File: config.mk
export PLATFORM = ihp-sg13g2
export DESIGN_NAME = uart_rx_ctrl_flat
export DESIGN_NICKNAME = d
export VERILOG_FILES = /design/src/rtl/uart_pkg.sv /design/src/rtl/uart_rx_ctrl_if.sv /design/src/rtl/uart_sync_fifo.sv /design/src/rtl/uart_rx_ctrl.sv /design/src/flat_wrapper.sv
export SDC_FILE = /design/constraint.sdc
export NUM_CORES = 1
export LEC_CHECK = 0
export ABC_AREA = 1
export BUFFER_PORTS_ARGS = -buffer_cell sg13g2_buf_4
export CORE_UTILIZATION = 28
export DETAILED_ROUTE_END_ITERATION = 16
export GPL_ROUTABILITY_DRIVEN = 0
export GPL_TIMING_DRIVEN = 1
export HOLD_SLACK_MARGIN = 0.1
export PLACE_DENSITY = 0.43
export SYNTH_ARGS = -nofsm -noshare
export SYNTH_HDL_FRONTEND = slang
export SYNTH_HIERARCHICAL = 1
export SYNTH_SLANG_ARGS = --single-unit
File: constraint.sdc
create_clock -name clk -period 1.61 [get_ports clk]
set_clock_uncertainty 0.1 [all_clocks]
set_input_delay 0 -clock clk [delete_from_list [all_inputs] [get_ports clk]]
set_output_delay 0 -clock clk [all_outputs]
set_load 0.05 [all_outputs]
File: src/rtl/uart_pkg.sv
// Shared definitions for the UART receive-side controller (and the TX side that reuses the FIFO).
//   - FSM state encoding of the RX controller
//   - bit offsets of the line-control fields inside the host config word; offsets are relative to
//     the top of the clock-divisor field, which always sits at cfgData[W-1:0]
//   - reset-default line configuration (8 data bits, no parity, mode 00, one stop bit)
//   - FIFO entry layout {break, parityError, data[8:0]}
package uart_pkg;

  typedef enum logic [2:0] {
    StApplyRst,
    StApplyWait,
    StIdle,
    StAck,
    StWaitClr
  } rxCtrlState_e;

  // Line-control fields above the divisor: {dataBits[1:0], hasParity, parityMode[1:0], extraStopBit}
  localparam int unsigned CfgExtraStopOfs  = 0;
  localparam int unsigned CfgParityModeOfs = 1;
  localparam int unsigned CfgHasParityOfs  = 3;
  localparam int unsigned CfgDataBitsOfs   = 4;
  localparam int unsigned CfgCtrlBits      = 6;

  localparam logic [1:0] RstDataBits     = 2'd3;
  localparam logic       RstHasParity    = 1'b0;
  localparam logic [1:0] RstParityMode   = 2'b00;
  localparam logic       RstExtraStopBit = 1'b0;

  localparam int unsigned FifoEntryWidth = 11;

  typedef struct packed {
    logic       brk;
    logic       parityError;
    logic [8:0] data;
  } rxEntry_t;

  function automatic rxEntry_t makeEntry(input logic brk, input logic parityError,
                                         input logic [8:0] data);
    rxEntry_t e;
    e.brk         = brk;
    e.parityError = parityError;
    e.data        = data;
    return e;
  endfunction

endpackage

File: src/rtl/uart_rx_ctrl_if.sv
// Host/receiver-facing signal bundle of uart_rx_ctrl.
//   master : the controller (drives config outputs, rxAck, FIFO head, status)
//   slave  : the environment (host + receiver datapath)
// Signals:
//   cfgWe/cfgData/cfgBusy                      host config write and apply-in-progress flag
//   rxRst, rxDataBits..rxClockDivisor          reset and applied config towards the receiver
//   rxData/rxDataReceived/rxParityError/rxBreak/rxOverflow/rxAck   receiver frame handshake
//   outData/outValid/outReady/fifoCount        FIFO head towards the host
//   stickyOverflow/stickyParity/statusClear    sticky status
interface uart_rx_ctrl_if #(
  parameter int unsigned CLOCK_DIVISOR_WIDTH = 24,
  parameter int unsigned FIFO_DEPTH_LOG2     = 3
);
  import uart_pkg::*;

  logic                                       cfgWe;
  logic [CLOCK_DIVISOR_WIDTH+CfgCtrlBits-1:0] cfgData;
  logic                                       cfgBusy;

  logic                           rxRst;
  logic [1:0]                     rxDataBits;
  logic                           rxHasParity;
  logic [1:0]                     rxParityMode;
  logic                           rxExtraStopBit;
  logic [CLOCK_DIVISOR_WIDTH-1:0] rxClockDivisor;

  logic [8:0] rxData;
  logic       rxDataReceived;
  logic       rxParityError;
  logic       rxBreak;
  logic       rxOverflow;
  logic       rxAck;

  logic [FifoEntryWidth-1:0]  outData;
  logic                       outValid;
  logic                       outReady;
  logic [FIFO_DEPTH_LOG2:0]   fifoCount;

  logic stickyOverflow;
  logic stickyParity;
  logic statusClear;

  modport master (
    input  cfgWe, cfgData, rxData, rxDataReceived, rxParityError, rxBreak, rxOverflow,
           outReady, statusClear,
    output cfgBusy, rxRst, rxDataBits, rxHasParity, rxParityMode, rxExtraStopBit,
           rxClockDivisor, rxAck, outData, outValid, fifoCount, stickyOverflow, stickyParity
  );

  modport slave (
    output cfgWe, cfgData, rxData, rxDataReceived, rxParityError, rxBreak, rxOverflow,
           outReady, statusClear,
    input  cfgBusy, rxRst, rxDataBits, rxHasParity, rxParityMode, rxExtraStopBit,
           rxClockDivisor, rxAck, outData, outValid, fifoCount, stickyOverflow, stickyParity
  );

endinterface

File: src/rtl/uart_sync_fifo.sv
// Synchronous FIFO, 2**DEPTH_LOG2 entries of WIDTH bits, with occupancy count.
//   clk, rst      clock, asynchronous active-high reset (empties the FIFO)
//   push/pushData write request; accepted when not full, or when full and a pop happens too
//   pop/popData   read request; ignored when empty. popData is the head, meaningful when !empty
//   empty/full    occupancy flags
//   count         occupancy, DEPTH_LOG2+1 bits
module uart_sync_fifo #(
  parameter int unsigned WIDTH      = 11,
  parameter int unsigned DEPTH_LOG2 = 3
) (
  input  logic                  clk,
  input  logic                  rst,
  input  logic                  push,
  input  logic [WIDTH-1:0]      pushData,
  input  logic                  pop,
  output logic [WIDTH-1:0]      popData,
  output logic                  empty,
  output logic                  full,
  output logic [DEPTH_LOG2:0]   count
);

  localparam int unsigned Depth = 1 << DEPTH_LOG2;
  localparam int unsigned CntW  = DEPTH_LOG2 + 1;

  logic [WIDTH-1:0]      mem [Depth];
  logic [DEPTH_LOG2-1:0] wrPtrQ;
  logic [DEPTH_LOG2-1:0] rdPtrQ;
  logic [DEPTH_LOG2:0]   countQ;
  logic                  doPush;
  logic                  doPop;

  always_comb begin
    doPop  = pop && !empty;
    // A full FIFO still accepts a write when the head leaves in the same cycle.
    doPush = push && (!full || doPop);
  end

  // Pointers wrap naturally modulo the depth.
  always_ff @(posedge clk or posedge rst) begin
    if (rst) begin
      wrPtrQ <= '0;
      rdPtrQ <= '0;
      countQ <= '0;
    end else begin
      if (doPush) wrPtrQ <= wrPtrQ + 1'b1;
      if (doPop)  rdPtrQ <= rdPtrQ + 1'b1;
      case ({doPush, doPop})
        2'b10:   countQ <= countQ + 1'b1;
        2'b01:   countQ <= countQ - 1'b1;
        default: countQ <= countQ;
      endcase
    end
  end

  // Storage carries no reset; entries are only observable through a valid count.
  always_ff @(posedge clk) begin
    if (doPush) mem[wrPtrQ] <= pushData;
  end

  assign popData = mem[rdPtrQ];
  assign empty   = (countQ == '0);
  assign full    = (countQ == CntW'(Depth));
  assign count   = countQ;

endmodule

File: src/rtl/uart_rx_ctrl.sv
// Controller between the UART receiver datapath and a host.
//   - Host config is written into a shadow register and only reaches the receiver through a
//     two-cycle receiver reset (APPLY_RST, APPLY_WAIT), so the receiver never sees a config change
//     mid-frame.
//   - Every received frame is acknowledged exactly once and pushed, with its break and parity flags,
//     into an 8-entry FIFO; a frame arriving with the FIFO full (and not popping) is dropped.
//   - Sticky overflow/parity status, cleared by statusClear (a set in the same cycle wins).
// Ports:
//   clk, rst   system clock, asynchronous active-high reset
//   bus        uart_rx_ctrl_if master modport (host config, receiver handshake, FIFO head, status)
module uart_rx_ctrl import uart_pkg::*; #(
  parameter int unsigned CLOCK_DIVISOR_WIDTH = 24,
  parameter int unsigned FIFO_DEPTH_LOG2     = 3
) (
  input  logic           clk,
  input  logic           rst,
  uart_rx_ctrl_if.master bus
);

  localparam int unsigned W    = CLOCK_DIVISOR_WIDTH;
  localparam int unsigned CfgW = W + CfgCtrlBits;

  localparam logic [CfgW-1:0] RstCfg = {RstDataBits, RstHasParity, RstParityMode,
                                        RstExtraStopBit, {W{1'b0}}};

  rxCtrlState_e    stateQ;
  logic [CfgW-1:0] shadowCfgQ;
  logic [CfgW-1:0] appliedCfgQ;
  logic            rxRstQ;
  logic            cfgBusyQ;
  logic            rxAckQ;
  logic            stickyOvfQ;
  logic            stickyParQ;

  logic     fifoPush;
  logic     fifoPop;
  logic     fifoEmpty;
  logic     fifoFull;
  logic     dropFrame;
  rxEntry_t pushEntry;
  rxEntry_t headEntry;

  // ---------------------------------------------------------------------------------------------
  // Controller FSM. Outputs are registered and loaded with the value belonging to the state being
  // entered, so rxRst/cfgBusy are high exactly while the FSM sits in APPLY_RST/APPLY_WAIT and rxAck
  // is high exactly while it sits in ACK. cfgBusy resets to 0 even though reset enters APPLY_RST;
  // cfgWe is ignored outside IDLE anyway.
  // ---------------------------------------------------------------------------------------------
  always_ff @(posedge clk or posedge rst) begin
    if (rst) begin
      stateQ      <= StApplyRst;
      shadowCfgQ  <= RstCfg;
      appliedCfgQ <= RstCfg;
      rxRstQ      <= 1'b1;
      cfgBusyQ    <= 1'b0;
      rxAckQ      <= 1'b0;
    end else begin
      rxAckQ <= 1'b0;
      case (stateQ)
        StApplyRst: begin
          appliedCfgQ <= shadowCfgQ;
          rxRstQ      <= 1'b1;
          cfgBusyQ    <= 1'b1;
          stateQ      <= StApplyWait;
        end
        StApplyWait: begin
          rxRstQ   <= 1'b0;
          cfgBusyQ <= 1'b0;
          stateQ   <= StIdle;
        end
        StIdle: begin
          // A config write wins over a pending frame; the receiver reset discards that frame.
          if (bus.cfgWe) begin
            shadowCfgQ <= bus.cfgData;
            rxRstQ     <= 1'b1;
            cfgBusyQ   <= 1'b1;
            stateQ     <= StApplyRst;
          end else if (bus.rxDataReceived) begin
            rxAckQ <= 1'b1;
            stateQ <= StAck;
          end
        end
        StAck: begin
          stateQ <= StWaitClr;
        end
        StWaitClr: begin
          // The receiver keeps its valid level up until it sees the ack; never ack twice.
          if (!bus.rxDataReceived) stateQ <= StIdle;
        end
        default: begin
          rxRstQ   <= 1'b1;
          cfgBusyQ <= 1'b1;
          stateQ   <= StApplyRst;
        end
      endcase
    end
  end

  // ---------------------------------------------------------------------------------------------
  // Frame capture into the FIFO during ACK. A full FIFO still takes the frame when the host pops in
  // the same cycle; otherwise the frame is dropped and flagged as overflow.
  // ---------------------------------------------------------------------------------------------
  always_comb begin
    pushEntry = makeEntry(bus.rxBreak, bus.rxParityError, bus.rxData);
    fifoPop   = bus.outReady && !fifoEmpty;
    fifoPush  = 1'b0;
    dropFrame = 1'b0;
    if (stateQ == StAck) begin
      if (!fifoFull || fifoPop) fifoPush  = 1'b1;
      else                      dropFrame = 1'b1;
    end
  end

  uart_sync_fifo #(
    .WIDTH      (FifoEntryWidth),
    .DEPTH_LOG2 (FIFO_DEPTH_LOG2)
  ) u_fifo (
    .clk      (clk),
    .rst      (rst),
    .push     (fifoPush),
    .pushData (pushEntry),
    .pop      (fifoPop),
    .popData  (headEntry),
    .empty    (fifoEmpty),
    .full     (fifoFull),
    .count    (bus.fifoCount)
  );

  // ---------------------------------------------------------------------------------------------
  // Sticky status: a set condition in the same cycle as statusClear keeps the bit set.
  // ---------------------------------------------------------------------------------------------
  always_ff @(posedge clk or posedge rst) begin
    if (rst) begin
      stickyOvfQ <= 1'b0;
      stickyParQ <= 1'b0;
    end else begin
      if (bus.rxOverflow || dropFrame) stickyOvfQ <= 1'b1;
      else if (bus.statusClear)        stickyOvfQ <= 1'b0;

      if (fifoPush && bus.rxParityError) stickyParQ <= 1'b1;
      else if (bus.statusClear)          stickyParQ <= 1'b0;
    end
  end

  // ---------------------------------------------------------------------------------------------
  // Outputs
  // ---------------------------------------------------------------------------------------------
  assign bus.cfgBusy        = cfgBusyQ;
  assign bus.rxRst          = rxRstQ;
  assign bus.rxAck          = rxAckQ;
  assign bus.rxClockDivisor = appliedCfgQ[W-1:0];
  assign bus.rxExtraStopBit = appliedCfgQ[W+CfgExtraStopOfs];
  assign bus.rxParityMode   = appliedCfgQ[W+CfgParityModeOfs +: 2];
  assign bus.rxHasParity    = appliedCfgQ[W+CfgHasParityOfs];
  assign bus.rxDataBits     = appliedCfgQ[W+CfgDataBitsOfs +: 2];
  assign bus.outData        = headEntry;
  assign bus.outValid       = !fifoEmpty;
  assign bus.stickyOverflow = stickyOvfQ;
  assign bus.stickyParity   = stickyParQ;

endmodule
File: src/flat_wrapper.sv
// flat-port wrapper written by rule: the top's interface ports become plain ports
module uart_rx_ctrl_flat import uart_pkg::*;
#(
  parameter int unsigned CLOCK_DIVISOR_WIDTH = 24,
  parameter int unsigned FIFO_DEPTH_LOG2     = 3
)
  (clk, rst, bus_cfgWe, bus_cfgData, bus_rxData, bus_rxDataReceived, bus_rxParityError, bus_rxBreak, bus_rxOverflow, bus_outReady, bus_statusClear, bus_cfgBusy, bus_rxRst, bus_rxDataBits, bus_rxHasParity, bus_rxParityMode, bus_rxExtraStopBit, bus_rxClockDivisor, bus_rxAck, bus_outData, bus_outValid, bus_fifoCount, bus_stickyOverflow, bus_stickyParity);
  uart_rx_ctrl_if #(.CLOCK_DIVISOR_WIDTH(CLOCK_DIVISOR_WIDTH), .FIFO_DEPTH_LOG2(FIFO_DEPTH_LOG2)) bus_i ();
  input  logic clk;
  input  logic rst;
  input wire logic [$bits(bus_i.cfgWe)-1:0] bus_cfgWe;
  input wire logic [$bits(bus_i.cfgData)-1:0] bus_cfgData;
  input wire logic [$bits(bus_i.rxData)-1:0] bus_rxData;
  input wire logic [$bits(bus_i.rxDataReceived)-1:0] bus_rxDataReceived;
  input wire logic [$bits(bus_i.rxParityError)-1:0] bus_rxParityError;
  input wire logic [$bits(bus_i.rxBreak)-1:0] bus_rxBreak;
  input wire logic [$bits(bus_i.rxOverflow)-1:0] bus_rxOverflow;
  input wire logic [$bits(bus_i.outReady)-1:0] bus_outReady;
  input wire logic [$bits(bus_i.statusClear)-1:0] bus_statusClear;
  output wire logic [$bits(bus_i.cfgBusy)-1:0] bus_cfgBusy;
  output wire logic [$bits(bus_i.rxRst)-1:0] bus_rxRst;
  output wire logic [$bits(bus_i.rxDataBits)-1:0] bus_rxDataBits;
  output wire logic [$bits(bus_i.rxHasParity)-1:0] bus_rxHasParity;
  output wire logic [$bits(bus_i.rxParityMode)-1:0] bus_rxParityMode;
  output wire logic [$bits(bus_i.rxExtraStopBit)-1:0] bus_rxExtraStopBit;
  output wire logic [$bits(bus_i.rxClockDivisor)-1:0] bus_rxClockDivisor;
  output wire logic [$bits(bus_i.rxAck)-1:0] bus_rxAck;
  output wire logic [$bits(bus_i.outData)-1:0] bus_outData;
  output wire logic [$bits(bus_i.outValid)-1:0] bus_outValid;
  output wire logic [$bits(bus_i.fifoCount)-1:0] bus_fifoCount;
  output wire logic [$bits(bus_i.stickyOverflow)-1:0] bus_stickyOverflow;
  output wire logic [$bits(bus_i.stickyParity)-1:0] bus_stickyParity;
  assign bus_i.cfgWe = bus_cfgWe;
  assign bus_i.cfgData = bus_cfgData;
  assign bus_i.rxData = bus_rxData;
  assign bus_i.rxDataReceived = bus_rxDataReceived;
  assign bus_i.rxParityError = bus_rxParityError;
  assign bus_i.rxBreak = bus_rxBreak;
  assign bus_i.rxOverflow = bus_rxOverflow;
  assign bus_i.outReady = bus_outReady;
  assign bus_i.statusClear = bus_statusClear;
  assign bus_cfgBusy = bus_i.cfgBusy;
  assign bus_rxRst = bus_i.rxRst;
  assign bus_rxDataBits = bus_i.rxDataBits;
  assign bus_rxHasParity = bus_i.rxHasParity;
  assign bus_rxParityMode = bus_i.rxParityMode;
  assign bus_rxExtraStopBit = bus_i.rxExtraStopBit;
  assign bus_rxClockDivisor = bus_i.rxClockDivisor;
  assign bus_rxAck = bus_i.rxAck;
  assign bus_outData = bus_i.outData;
  assign bus_outValid = bus_i.outValid;
  assign bus_fifoCount = bus_i.fifoCount;
  assign bus_stickyOverflow = bus_i.stickyOverflow;
  assign bus_stickyParity = bus_i.stickyParity;
  uart_rx_ctrl #(.CLOCK_DIVISOR_WIDTH(CLOCK_DIVISOR_WIDTH), .FIFO_DEPTH_LOG2(FIFO_DEPTH_LOG2)) u_core (.clk(clk), .rst(rst), .bus(bus_i));
endmodule
File: ihp-sg13g2_excerpts/config.mk
# From ihp-sg13g2/config.mk (excerpt)
# A value set with ?= is a default, which the design's own settings replace.
export DONT_USE_CELLS += \
sg13g2_lgcp_1 \
sg13g2_sighold \
sg13g2_slgcp_1 \
sg13g2_dfrbp_2
export IO_PLACER_V ?= Metal2
export IO_PLACER_H ?= Metal3
export MIN_ROUTING_LAYER    ?= Metal2
export MAX_ROUTING_LAYER    ?= Metal5
File: ihp-sg13g2_excerpts/tech.lef
# From ihp-sg13g2/lef/sg13g2_tech.lef (excerpt)
LAYER Metal2
  TYPE ROUTING ;
  DIRECTION VERTICAL ;
  PITCH 0.48 ;
  WIDTH 0.20 ;
END Metal2
LAYER Metal3
  TYPE ROUTING ;
  DIRECTION HORIZONTAL ;
  PITCH 0.42 ;
  WIDTH 0.20 ;
END Metal3
LAYER Metal4
  TYPE ROUTING ;
  DIRECTION VERTICAL ;
  PITCH 0.48 ;
  WIDTH 0.20 ;
END Metal4
LAYER Metal5
  TYPE ROUTING ;
  DIRECTION HORIZONTAL ;
  PITCH 0.42 ;
  WIDTH 0.20 ;
END Metal5
# From ihp-sg13g2/lef/sg13g2_stdcell.lef (excerpt)
SITE CoreSite
  CLASS CORE ;
  SIZE 0.48 BY 3.78 ;
END CoreSite
File: ihp-sg13g2_excerpts/setRC.tcl
# From ihp-sg13g2/setRC.tcl (excerpt)
# kohm/um and pF/um, for estimates until the routed wires are extracted.
set_layer_rc -layer Metal2 -resistance 2.53519E-03 -capacitance 1.69121E-04
set_layer_rc -layer Metal3 -resistance 1.54329E-03 -capacitance 1.82832E-04
set_layer_rc -layer Metal4 -resistance 6.31424E-04 -capacitance 1.66454E-04
set_layer_rc -layer Metal5 -resistance 6.84051E-04 -capacitance 8.57431E-05
set_wire_rc -signal -resistance 2.07259E-03 -capacitance 1.73072E-04
set_wire_rc -clock -resistance 2.48603E-03 -capacitance 1.44812E-04
File: ihp-sg13g2_excerpts/cells.lib
/* An excerpt, not the whole library; the values are those that the flow read. Cells: for some kinds
   of gate, the type with the most instances after synthesis (run 1). Some cells of the worst setup
   path after layout (run 1) are included. Some of that path's arcs have their delay table, with
   only the index points near the path's slews and loads. Further tables are examples, with their
   first few index points only. Everything else is left out. */
/* ihp-sg13g2/lib/sg13g2_stdcell_typ_1p20V_25C.lib */
library (sg13g2_stdcell_typ_1p20V_25C) {
  delay_model : table_lookup;
  capacitive_load_unit (1,pf);
  leakage_power_unit : "1pW";
  time_unit : "1ns";
  voltage_unit : "1V";
  nom_temperature : 25;
  nom_voltage : 1.2;
  operating_conditions (sg13g2_stdcell_typ_1p20V_25C) {
    process : 1;
    temperature : 25;
    voltage : 1.2;
  }
  lu_table_template (TIMING_DELAY_7x7ds1) {
    variable_1 : input_net_transition;
    variable_2 : total_output_net_capacitance;
  }
  power_lut_template (passive_POWER_7x1ds1) {
    variable_1 : input_transition_time;
  }
  cell (sg13g2_and2_1) {
    area : 9.072;
    pin (X) {
      direction : "output";
      function : "(A*B)";
      timing () {
        related_pin : "A";
        timing_sense : positive_unate;
        timing_type : combinational;
        cell_fall (TIMING_DELAY_7x7ds1) {
          index_1 ("0.0186, 0.0966");
          index_2 ("0.001, 0.0234");
          values ( \
            "0.0563805, 0.112298", \
            "0.0899375, 0.147249" \
          );
        }
      }
    }
    pin (A) {
      direction : "input";
      capacitance : 0.00254256;
    }
    pin (B) {
      direction : "input";
      capacitance : 0.00253612;
    }
  }
  cell (sg13g2_buf_1) {
    area : 7.2576;
    pin (X) {
      direction : "output";
      function : "A";
      timing () {
        related_pin : "A";
        timing_sense : positive_unate;
        timing_type : combinational;
        cell_fall (TIMING_DELAY_7x7ds1) {
          index_1 ("0.0186, 0.0966, 0.174");
          index_2 ("0.001, 0.0234");
          values ( \
            "0.0526983, 0.107891", \
            "0.0854813, 0.142136", \
            "0.105421, 0.163464" \
          );
        }
      }
    }
    pin (A) {
      direction : "input";
      capacitance : 0.00226339;
    }
  }
  cell (sg13g2_dfrbpq_1) {
    area : 48.9888;
    cell_leakage_power : 510.516;
    pin (Q) {
      direction : "output";
      function : "IQ";
    }
    pin (CLK) {
      direction : "input";
      capacitance : 0.00276968;
      internal_power () {
        rise_power (passive_POWER_7x1ds1) {
          index_1 ("0.0186, 0.0966");
          values ( \
            "0.0110468, 0.0106605" \
          );
        }
      }
    }
    pin (D) {
      direction : "input";
      capacitance : 0.00141962;
    }
    pin (RESET_B) {
      direction : "input";
      capacitance : 0.00508666;
    }
    ff (IQ,IQN) {
      clear : "RESET_B'";
      clocked_on : "CLK";
      next_state : "D";
    }
  }
  cell (sg13g2_dfrbpq_2) {
    area : 50.8032;
    pin (Q) {
      direction : "output";
      function : "IQ";
      timing () {
        related_pin : "CLK";
        timing_sense : non_unate;
        timing_type : rising_edge;
        cell_fall (TIMING_DELAY_7x7ds1) {
          index_1 ("0.0186, 0.0966");
          index_2 ("0.001, 0.0468");
          values ( \
            "0.166796, 0.229169", \
            "0.204373, 0.266674" \
          );
        }
      }
    }
    pin (CLK) {
      direction : "input";
      capacitance : 0.00277906;
    }
    pin (D) {
      direction : "input";
      capacitance : 0.00142328;
    }
    pin (RESET_B) {
      direction : "input";
      capacitance : 0.00513072;
    }
    ff (IQ,IQN) {
      clear : "RESET_B'";
      clocked_on : "CLK";
      next_state : "D";
    }
  }
  cell (sg13g2_inv_1) {
    area : 5.4432;
    cell_leakage_power : 63.0032;
    pin (Y) {
      direction : "output";
      function : "!(A)";
    }
    pin (A) {
      direction : "input";
      capacitance : 0.00286745;
    }
  }
  cell (sg13g2_inv_4) {
    area : 10.8864;
    pin (Y) {
      direction : "output";
      function : "!(A)";
      timing () {
        related_pin : "A";
        timing_sense : negative_unate;
        timing_type : combinational;
        cell_rise (TIMING_DELAY_7x7ds1) {
          index_1 ("0.0186, 0.0966");
          index_2 ("0.001, 0.0936");
          values ( \
            "0.01671, 0.0844096", \
            "0.031066, 0.126824" \
          );
        }
      }
    }
    pin (A) {
      direction : "input";
      capacitance : 0.0112211;
    }
  }
  cell (sg13g2_mux2_1) {
    area : 18.144;
    cell_leakage_power : 246.339;
    pin (X) {
      direction : "output";
      function : "(!S*A0)+(S*A1)";
    }
    pin (A0) {
      direction : "input";
      capacitance : 0.00278055;
    }
    pin (A1) {
      direction : "input";
      capacitance : 0.00288461;
    }
    pin (S) {
      direction : "input";
      capacitance : 0.00505031;
    }
  }
  cell (sg13g2_nand2_1) {
    area : 7.2576;
    cell_leakage_power : 81.2456;
    pin (Y) {
      direction : "output";
      function : "!(A*B)";
    }
    pin (A) {
      direction : "input";
      capacitance : 0.00288593;
    }
    pin (B) {
      direction : "input";
      capacitance : 0.00297812;
    }
  }
  cell (sg13g2_nand2_2) {
    area : 10.8864;
    pin (Y) {
      direction : "output";
      function : "!(A*B)";
      timing () {
        related_pin : "A";
        timing_sense : negative_unate;
        timing_type : combinational;
        cell_fall (TIMING_DELAY_7x7ds1) {
          index_1 ("0.0186, 0.0966, 0.174");
          index_2 ("0.001, 0.0468");
          values ( \
            "0.027759, 0.128487", \
            "0.0486642, 0.169885", \
            "0.0604594, 0.205843" \
          );
        }
      }
    }
    pin (A) {
      direction : "input";
      capacitance : 0.00559162;
    }
    pin (B) {
      direction : "input";
      capacitance : 0.00571313;
    }
  }
  cell (sg13g2_nor2_2) {
    area : 10.8864;
    pin (Y) {
      direction : "output";
      function : "!(A+B)";
      timing () {
        related_pin : "A";
        timing_sense : negative_unate;
        timing_type : combinational;
        cell_rise (TIMING_DELAY_7x7ds1) {
          index_1 ("0.0186, 0.0966, 0.174");
          index_2 ("0.001, 0.0234");
          values ( \
            "0.0393946, 0.106203", \
            "0.0627281, 0.136898", \
            "0.0745904, 0.16073" \
          );
        }
      }
    }
    pin (A) {
      direction : "input";
      capacitance : 0.00580332;
    }
    pin (B) {
      direction : "input";
      capacitance : 0.00560432;
    }
  }
  cell (sg13g2_o21ai_1) {
    area : 9.072;
    cell_leakage_power : 126.64;
    pin (Y) {
      direction : "output";
      function : "!((A1+A2)*B1)";
    }
    pin (A1) {
      direction : "input";
      capacitance : 0.00337155;
    }
    pin (A2) {
      direction : "input";
      capacitance : 0.0033406;
    }
    pin (B1) {
      direction : "input";
      capacitance : 0.00320963;
    }
  }
}
==> The excerpt's cells in the synthesized netlist (run 1) <==
{ "synth_cells_by_type": {"columns": ["cell", "count", "total_area_um2"], "rows": [
  ["dfrbpq_1", 166, 8132.1],
  ["nand2_1", 114, 827.4],
  ["o21ai_1", 103, 934.4],
  ["mux2_1", 70, 1270.1],
  ["inv_1", 43, 234.1],
  ["buf_1", 8, 58.1],
  ["nand2_2", 5, 54.4],
  ["nor2_2", 3, 32.7],
  ["and2_1", 3, 27.2],
  ["inv_4", 1, 10.9],
  ["other types (19)", 147, 1723.3],
  ["total", 663, 13304.6]
]} }

==> Worst setup path after layout (run 1), arc by arc <==
With extracted wires. A load is pins plus wire; the timer also models wire resistance, so a delay can differ from the table's value at that load.
{ "layout_launch": {"path_kind": "register to register", "launch_clock_arrival_ns": 0.3695} }
{ "layout_arcs": {"columns": ["cell", "pins", "edge_in_out", "wire_delay_in_ns", "input_transition_ns", "fanout", "load_cap_pF", "cell_delay_ns"], "rows": [
  ["dfrbpq_2", "CLK to Q", "rise to fall", 0.0000, 0.0280, 4, 0.0250, 0.2038],
  ["inv_4", "A to Y", "fall to rise", 0.0003, 0.0508, 2, 0.0082, 0.0288],
  ["nor2_1", "B to Y", "rise to fall", 0.0000, 0.0216, 2, 0.0080, 0.0393],
  ["and2_1", "A to X", "fall to fall", 0.0001, 0.0379, 2, 0.0106, 0.0888],
  ["nor2b_2", "B_N to Y", "fall to fall", 0.0001, 0.0426, 1, 0.0085, 0.0912],
  ["nor2_2", "A to Y", "fall to rise", 0.0001, 0.0314, 3, 0.0122, 0.0772],
  ["nand2_2", "A to Y", "rise to fall", 0.0001, 0.0751, 4, 0.0254, 0.1042],
  ["nor2b_2", "A to Y", "fall to rise", 0.0004, 0.0922, 6, 0.0293, 0.1428],
  ["nand3_1", "B to Y", "rise to fall", 0.0005, 0.1420, 2, 0.0092, 0.1451],
  ["buf_1", "A to X", "fall to fall", 0.0001, 0.1075, 1, 0.0032, 0.0938],
  ["buf_1", "A to X", "fall to fall", 0.0000, 0.0232, 1, 0.0057, 0.0662],
  ["buf_1", "A to X", "fall to fall", 0.0001, 0.0272, 1, 0.0075, 0.0723],
  ["buf_1", "A to X", "fall to fall", 0.0001, 0.0324, 1, 0.0066, 0.0724],
  ["buf_1", "A to X", "fall to fall", 0.0001, 0.0300, 1, 0.0064, 0.0708],
  ["nand2b_1", "B to Y", "fall to rise", 0.0001, 0.0294, 1, 0.0016, 0.0317]
]} }
{ "layout_capture": {"t_arrival_ns": 1.7000, "required_ns": 1.7668, "slack_ns": 0.0668} }

==> results.yml, run 1 <==
setup_path:
  path_buf_inv: 6
  critPathTopFamily: "simple AND/OR/NAND/NOR gates"
  regToRegSetupSlack_ps: 70
  cp-startpoint: "u_core/u_fifo/count[3]"
  critPathCapture: "u_core/u_fifo/wrPtrQ[2]"
  crit_arrival_ps: 1700
  max_stage_delay_ps: 200
  criticalPathCategory: "reg -> reg"
  r2r-end: "u_core/u_fifo/wrPtrQ[2]"
  end_kind: "flip-flop"
  worst-path-max-fanout: 6
  reg2regPathDepth: 14
  crit_path_frequent_cell: "buf_1"
  slowest_stage: "dfrbpq_2"
  startpoint_type: "flip-flop"
  r2r_start: "u_core/u_fifo/count[3]"
  cp_cell_sequence: "inv_4 > nor2_1 > and2_1 > nor2b_2 > nor2_2 > nand2_2 > nor2b_2 > nand3_1 > buf_1 > buf_1 > buf_1 > buf_1 > buf_1 > nand2b_1"
  crit_required_ps: 1770
  cp.depth: 14
grt:
  antenna_found_initial: 0
  grt_remaining_overflow: 0
  grt_pass1_wl_um: 42040
  grt_max_degree: 17
  track_usage_pct: 5.697
  grt_pass1_vias: 6137
synth:
  synthDominantCellAreaShare_pct: 61.12
  yosys_most_used_dff: "dfrbpq_1"
  yosysWarnings: 5
  synth.distinct_cells: 29
  ys_ff_latch: 166
  ys_top_cells_by_area: "dfrbpq_1, mux2_1, o21ai_1"
  ys_seq_area_share_pct: 61.12
  synthTopCellsByCount: "dfrbpq_1, nand2_1, o21ai_1"
  yosysTopAreaCell: "dfrbpq_1"
  synth.avg_cell_area_um2: 20.07
  syn-cell-area_um2: 13300
  syn_inst: 663
  synth.most_common_cell: "dfrbpq_1"
floorplan:
  num_rows: 57
  dieWidth_um: 253.0
  die-area_um2: 64000
  die_y_um: 253.0
  core-area_um2: 46850
  initial_utilization_pct: 28.40
  well_tap_count: 0
  io_pins: 99
clock_network:
  cts_buffers: 49
  clockRootBuffer: "buf_8"
  cts_tree: "done"
  insertion_delay_ps: 370
  cts_max_level: 5
  clk_path_buf_depth: 3
  cts.sink_count: 166
  clk_transition_reported_paths_ps: 30
sta:
  max_slew_margin_pct: 83.83
  hold_ws_ps: 118.6
  max_freq_ghz: 0.6480
  hold_viol: 0
  tns_ps: 0
  fin_crit_ps: 1543
  setup_viol: 0
  drv_fanout: 1
  fin_crit_sh_pct: 95.85
  maxSlewViolCount: 0
  tightest_slew_ps: 405.4
layout:
  area_delta_synth_final_pct: 39.79
  fillers: 2885
  fin_nets: 1087
  stdcell_area_um2: 18600
  drive_gt1_share_pct: 20.59
  antennaDiodeCount: 0
drt:
  drt_drc_violations_left: 0
  totalWireLength_um: 27270
  routed_via_density: 5.420
  ant_nets: 0
  wl_per_cell_um: 26.12
  drt_iter0_drc: 156
  drt_pass1_iterations: 4
  vias: 5658
worst_hold_path:
  holdPathStages: 3
  hold_class: "in -> reg"
  hp-start: "bus_cfgData[6]"
pwr:
  ir_drop_v: 0.04614
  seq_power_share_pct: 46.9
  switching_power_mw: 5.150
  sw_frac_of_total_pct: 27.26
  power.density_nw_per_um2: 1016
  power_frac_comb_pct: 30.0
  power_frac_clock_pct: 23.1
  p_leak_nw: 1904
  p_int_mw: 13.74
placed_design:
  place_area_um2: 15440
  port_buffers: 98
  dpl.hpwl_um: 19600
outcome:
  failed_checks: "max-fanout violations"
  status: "finished with violations"
flow_run:
  drv_cap: 0
## cell usage in the layout, fill, tap and decap left out, types with 3 or more instances in the layout
cell type / synthesis / final
dfrbpq_1: 166 / 160
nand2_1: 114 / 112
buf_4: 10 / 106
o21ai_1: 103 / 103
tiehi: 1 / 88
dlygate4sd3_1: 0 / 78
buf_1: 8 / 70
mux2_1: 70 / 70
inv_1: 43 / 44
buf_8: 13 / 40
nand3_1: 21 / 21
buf_2: 10 / 19
a21oi_1: 20 / 17
buf_16: 0 / 16
a221oi_1: 15 / 15
nor2_1: 16 / 12
a22oi_1: 10 / 10
a21o_1: 9 / 9
nor2_2: 3 / 7
nand2_2: 5 / 7
inv_2: 1 / 6
dfrbpq_2: 0 / 6
xnor2_1: 5 / 5
nand4_1: 4 / 4
and2_1: 3 / 3
nand2b_1: 3 / 3
a21oi_2: 0 / 3
## power groups by stage
stage,registers [mW],logic (mW),clock network (mW)
2_1_floorplan,9.40,3.06,0
3_3_place_gp,8.91,5.42,0
3_5_place_dp,8.92,5.40,0
4_1_cts,8.88,5.59,4.44
5_1_grt,9.03,6.20,4.62
6_report,8.86,5.67,4.36
## sequential cells by signal (all words and copies together), names as in the netlist
register	cells
u_core/shadowCfgQ	30
u_core/stateQ	3
u_core/bus.stickyOverflow	1
u_core/u_fifo/wrPtrQ	3
u_core/bus.rxRst	1
u_core/bus.cfgBusy	1
u_core/u_fifo/count	4
u_core/u_fifo/rdPtrQ	3
u_core/u_fifo/mem	88
u_core/bus.stickyParity	1
u_core/bus.rxAck	1
u_core/appliedCfgQ	30
## layout make-up
type	instances	area [µm²]	share of cell area, %
repair buffers	279	3651	19.63
clock buffers	50	1511	8.126
tie cells	88	638.7	3.434
inverters	45	261.3	1.405
flip-flops and latches	166	8143	43.78
clock inverters	6	32.66	0.1756
multi-input cells	410	4362	23.45
## worst min-delay path by stage
stage	to	slack (ps)
after floorplan	u_core/bus.stickyParity	-20
after global placement	u_core/bus.stickyParity	60
after detailed placement	u_core/bus.stickyParity	60
after CTS	u_core/shadowCfgQ[6]	100
after global routing	u_core/shadowCfgQ[2]	100
final	u_core/shadowCfgQ[6]	120
## per-stage QoR
| stage | cells | total power, mW | utilization, % | setup slack [ps] |
|---|---|---|---|---|
| after floorplan | 750 | 12.46 | - | 31.47 |
| after global placement | 886 | 14.32 | 32.95 | 31.00 |
| after detailed placement | 886 | 14.32 | 32.95 | -65.90 |
| after CTS | 1022 | 18.91 | 39.05 | -3.472 |
| after global routing | 1044 | 19.85 | 39.70 | -67.15 |
| final | 1044 | 18.89 | 39.70 | 66.79 |
## repair_timing
item,4_1_cts,5_1_grt
pin swaps,2,9
gates resized for setup,11,31
hold buffers,77,1
setup buffers,3,23
endpoints found under the setup margin,23,94
endpoints found under the hold margin,154,1
## routing by layer
layer	track usage [%]	vias up	routed length, µm
Metal4	0	0	155
Metal2	13.03	2559	14070
Metal1	-	3071	-
Metal5	0	-	0
Metal3	10.02	28	13050
## worst register-to-register path: cells and delay by family (launching register included)
family | cells | stage delay [ps]
AND/OR/NAND/NOR | 8 | 720
buffers and inverters | 6 | 400
flip-flops | 1 | 200
## cells by family (layout without fill, tap and decap cells)
logic type / count (synthesis) / count (layout) / synth area share (%)
AND/OR/NAND/NOR: 178 / 178 / 10.62
flip-flops: 166 / 166 / 61.12
AO/OA/AOI/OAI: 157 / 157 / 11.70
buffers and inverters: 86 / 380 / 6.410
multiplexers: 70 / 70 / 9.546
XOR/XNOR: 5 / 5 / 0.5455
other: 1 / 88 / 0.05455
Note: power is estimated with default switching activity, not from simulation.
==> run 2, diff against run 1 <==
Settings changed: CELL_PAD_IN_SITES_DETAIL_PLACEMENT set to 1, CELL_PAD_IN_SITES_GLOBAL_PLACEMENT set to 2, PLACE_DENSITY 0.43 to 0.58.
==> results.yml, run 2 (synthesized netlist as in run 1, its figures left out) <==
outcome:
  status: "finished with violations"
  failed_checks: "max-fanout violations"
floorplan:
  core-area_um2: 46850
  well_tap_count: 0
  num_rows: 57
  io_pins: 99
  die-area_um2: 64000
  dieWidth_um: 253.0
  initial_utilization_pct: 28.40
  die_y_um: 253.0
clock_network:
  cts_max_level: 5
  clk_path_buf_depth: 3
  insertion_delay_ps: 370
  clk_transition_reported_paths_ps: 30
  cts_tree: "done"
  cts.sink_count: 166
  clockRootBuffer: "buf_8"
  cts_buffers: 49
placed_design:
  dpl.hpwl_um: 21230
  place_inst: 881
  port_buffers: 98
layout:
  final_cells: 1041
  drive_gt1_share_pct: 20.65
  reg_top3: "u_core/u_fifo/mem x88, u_core/appliedCfgQ x30, u_core/shadowCfgQ x30"
  layout_common_cells: "dfrbpq_1, nand2_1, buf_4"
  largest_reg_flops: 88
  area_delta_synth_final_pct: 40.15
  antennaDiodeCount: 0
  regMostFlops: "u_core/u_fifo/mem"
  final_common_cell: "dfrbpq_1"
  fin_nets: 1083
sta:
  maxSlewViolCount: 0
  fin_crit_sh_pct: 91.44
  fin_crit_ps: 1472
  tightest_slew_ps: 259.6
  setup_viol: 0
  hold_viol: 0
  drv_fanout: 1
  max_freq_ghz: 0.6792
  max_slew_margin_pct: 89.65
  hold_ws_ps: 128.1
setup_path:
  reg2regPathDepth: 12
  path_buf_inv: 3
  cp_cell_sequence: "nor2_2 > nand2_2 > inv_2 > nor2_2 > nor2b_2 > nor2_2 > nand2_2 > nor2b_2 > nand3_1 > buf_8 > buf_1 > o21ai_1"
  slowest_stage: "dfrbpq_2"
  max_stage_delay_ps: 210
  crit_path_frequent_cell: "nor2_2"
  regToRegSetupSlack_ps: 140
  crit_arrival_ps: 1610
  startpoint_type: "flip-flop"
  criticalPathCategory: "reg -> reg"
  r2r_start: "u_core/u_fifo/count[2]"
  worst-path-max-fanout: 8
  end_kind: "flip-flop"
  critPathTopFamily: "simple AND/OR/NAND/NOR gates"
  r2r-end: "u_core/u_fifo/mem[7][10]"
  crit_required_ps: 1750
worst_hold_path:
  whs_endpoint: "u_core/stateQ[2]"
  hold_class: "in -> reg"
  holdPathStages: 4
  hp-start: "bus_rxDataReceived"
grt:
  track_usage_pct: 5.906
  grt_pass1_vias: 6353
  grt_pass1_wl_um: 44450
  grt_max_degree: 17
  antenna_found_initial: 0
  grt_remaining_overflow: 0
pwr:
  ir_drop_v: 0.01912
  total_power_mw: 18.93
  power.density_nw_per_um2: 1015
  p_leak_nw: 1830
drt:
  totalWireLength_um: 28580
  drt_iter0_drc: 217
  drt_drc_violations_left: 0
  wl_per_cell_um: 27.45
  routed_via_density: 5.470
  drt_pass1_iterations: 4
  ant_nets: 0
  vias: 5694
flow_run:
  drv_cap: 0
## run 2: layout make-up
type                            instances  area (µm²)
Multi-Input combinational cell        410        4356
Clock buffer                           51        1519
Timing Repair Buffer                  275        3696
Tie cell                               88       638.7
Fill cell                            3123       28200
Sequential cell                       166        8143
Clock inverter                          6       32.66
Inverter                               45       261.3
## run 2: timing repair
action | 4_1_cts | 5_1_grt
setup buffers | 3 | 17
setup endpoints to repair | 32 | 92
pin swaps | 4 | 7
endpoints found under the hold margin | 161 | 2
gates resized for setup | 18 | 20
hold buffers | 82 | 2
## run 2: metal layers
metal	track usage (%)	up-vias	wire (µm)
Metal4	0	0	71
Metal2	14.36	2617	15860
Metal3	9.725	18	12650
Metal5	0	-	0
Metal1	-	3059	-
## run 2: worst max-delay path by stage
| stage | endpoint | slack, ps | cells past startpoint | start |
|---|---|---|---|---|
| final | u_core/u_fifo/mem[7][10] | 140 | 12 | u_core/u_fifo/count[2] |
| after global routing | u_core/u_fifo/mem[7][0] | -10 | 12 | u_core/u_fifo/count[3] |
| after CTS | bus_outData[7] | -1 | 6 | u_core/u_fifo/rdPtrQ[1] |
| after detailed placement | u_core/u_fifo/count[2] | -40 | 13 | u_core/u_fifo/count[2] |
| after global placement | u_core/u_fifo/mem[7][2] | 60 | 12 | u_core/u_fifo/count[2] |
| after floorplan | u_core/u_fifo/mem[3][0] | 30 | 12 | u_core/u_fifo/count[1] |
## run 2: worst min-delay path: stages
cell and delay [ps]:
dlygate4sd3_1 380, buf_4 80, nand3_1 50, nand2_1 50
## run 2: through the flow
stage | setup TNS, ps | area, µm² | utilization [%] | setup slack (ps)
global placement | 0 | 15430 | 32.94 | 57.46
floorplan | 0 | 13950 | - | 31.47
global route | -34.64 | 18650 | 39.80 | -12.07
CTS | -1.483 | 18420 | 39.31 | -1.483
detailed placement | -55.78 | 15430 | 32.94 | -43.41
finish | 0 | 18650 | 39.80 | 137.7
## run 2: power by group
group          internal (mW)  switching, mW
Combinational           2.55           3.15
Clock                   2.97           1.38
Sequential              8.20          0.676
==> run 3, diff against run 2 <==
Settings changed: CTS_BUF_LIST set to sg13g2_buf_8 sg13g2_buf_16, CTS_CLUSTER_DIAMETER set to 120.
==> results.yml, run 3 (synthesized netlist as in run 1, its figures left out) <==
layout:
  multi_input_area_um2: 4356
  regMostFlops: "u_core/u_fifo/mem"
  fillers: 3122
  fin_util_pct: 39.79
  stdcell_area_um2: 18640
  reg_top3: "u_core/u_fifo/mem x88, u_core/appliedCfgQ x30, u_core/shadowCfgQ x30"
  final_common_cell: "dfrbpq_1"
  ff_latch_area_um2: 8143
  area_delta_synth_final_pct: 40.12
  drive_gt1_share_pct: 20.65
  layout_common_cells: "dfrbpq_1, nand2_1, buf_4"
  largest_reg_flops: 88
  antennaDiodeCount: 0
  fin_nets: 1083
drt:
  vias: 5694
  drt_pass1_iterations: 4
  totalWireLength_um: 28580
  wl_metal4_um: 71
  wl_per_cell_um: 27.46
  routed_via_density: 5.470
  ant_nets: 0
  drt_iter0_drc: 217
  wl_metal3_um: 12650
  highest_layer: "Metal4"
  drt_drc_violations_left: 0
  wl_metal2_um: 15860
worst_hold_path:
  hold_class: "in -> reg"
  whs_endpoint: "u_core/stateQ[2]"
  hp-start: "bus_rxDataReceived"
  holdPathStages: 4
sta:
  fin_crit_ps: 1472
  max_slew_margin_pct: 89.65
  setup_viol: 0
  tns_ps: 0
  max_freq_ghz: 0.6792
  maxSlewViolCount: 0
  fin_crit_sh_pct: 91.44
  hold_ws_ps: 128.1
  hold_viol: 0
  drv_fanout: 1
  tightest_slew_ps: 259.6
clock_network:
  cts.sink_count: 166
  clk_path_buf_depth: 3
  cts_max_level: 5
  insertion_delay_ps: 370
  clockRootBuffer: "buf_8"
  cts_buffers: 49
  cts_tree: "done"
  clk_transition_reported_paths_ps: 30
setup_path:
  max_stage_delay_ps: 210
  r2r_start: "u_core/u_fifo/count[2]"
  worst-path-max-fanout: 8
  reg2regPathDepth: 12
  cp-startpoint: "u_core/u_fifo/count[2]"
  criticalPathCategory: "reg -> reg"
  cp_cell_sequence: "nor2_2 > nand2_2 > inv_2 > nor2_2 > nor2b_2 > nor2_2 > nand2_2 > nor2b_2 > nand3_1 > buf_8 > buf_1 > o21ai_1"
  crit_path_frequent_cell: "nor2_2"
  slowest_stage: "dfrbpq_2"
  regToRegSetupSlack_ps: 140
  crit_arrival_ps: 1610
  crit_required_ps: 1750
  startpoint_type: "flip-flop"
  r2r-end: "u_core/u_fifo/mem[7][10]"
  end_kind: "flip-flop"
grt:
  grt_pass1_wl_um: 44450
  grt_remaining_overflow: 0
  antenna_found_initial: 0
  grt_max_degree: 17
  track_usage_pct: 5.906
  grt_pass1_vias: 6353
placed_design:
  port_buffers: 98
  dpl.hpwl_um: 21230
  place_area_um2: 15430
pwr:
  p_leak_nw: 1830
  ir_drop_v: 0.01912
  power.density_nw_per_um2: 1015
floorplan:
  die_y_um: 253.0
  die-area_um2: 64000
  io_pins: 99
  dieWidth_um: 253.0
  core-area_um2: 46850
  initial_utilization_pct: 28.40
  well_tap_count: 0
  num_rows: 57
outcome:
  failed_checks: "max-fanout violations"
  status: "finished with violations"
flow_run:
  drv_cap: 0
[run 3: cell types whose count changed in the layout (fill, tap and decap cells not counted), sizes merged]
cell  delta
buf      -2
inv      +2
[run 3: critical path: cells and delay by family, from the launching register on]
| family | cells | cell delay [ps] |
|---|---|---|
| AOI/OAI and AO/OA | 1 | 100 |
| DFF | 1 | 210 |
| and+or+nand+nor | 8 | 660 |
| buffers and inverters | 3 | 260 |
[run 3: area by class of cell]
cell class | count | share of cell area (%)
Clock inverter | 8 | 0.2336
Sequential cell | 166 | 43.68
Inverter | 45 | 1.401
Multi-Input combinational cell | 410 | 23.37
Tie cell | 88 | 3.426
Clock buffer | 49 | 8.068
Timing Repair Buffer | 275 | 19.82
[run 3: through the flow]
step,worst slack [ps],total power [mW],std cells
6_report,137.7,18.92,1041
3_5_place_dp,-43.41,14.37,881
2_1_floorplan,31.47,12.46,750
3_3_place_gp,57.46,14.23,881
5_1_grt,-12.07,19.88,1041
4_1_cts,-1.483,19.04,1023
[run 3: how the worst max path moves through the flow]
| stage | endpoint | slack (ps) | cells past startpoint |
|---|---|---|---|
| floorplan | u_core/u_fifo/mem[3][0] | 30 | 12 |
| global placement | u_core/u_fifo/mem[7][2] | 60 | 12 |
| detailed placement | u_core/u_fifo/count[2] | -40 | 13 |
| CTS | bus_outData[7] | -1 | 6 |
| global route | u_core/u_fifo/mem[7][0] | -10 | 12 |
| finish | u_core/u_fifo/mem[7][10] | 140 | 12 |
[run 3: timing repair]
item,4_1_cts,5_1_grt
resized for setup,18,20
gates cloned,0,0
hold buffers,82,2
pin swaps,4,7
setup endpoints to repair,32,92
setup buffers,3,17
hold endpoints to repair,161,2
[run 3: power breakdown]
group          switching, mW  internal, mW
Clock                   1.38          2.96
Combinational           3.15          2.55
Sequential             0.676          8.20
Total                   5.21          13.7
[run 3: routing by layer]
metal	vias to the layer above	global-route usage [%]
Metal3	18	9.725
Metal5	-	0
Metal4	0	0
Metal2	2617	14.36
Metal1	3059	-
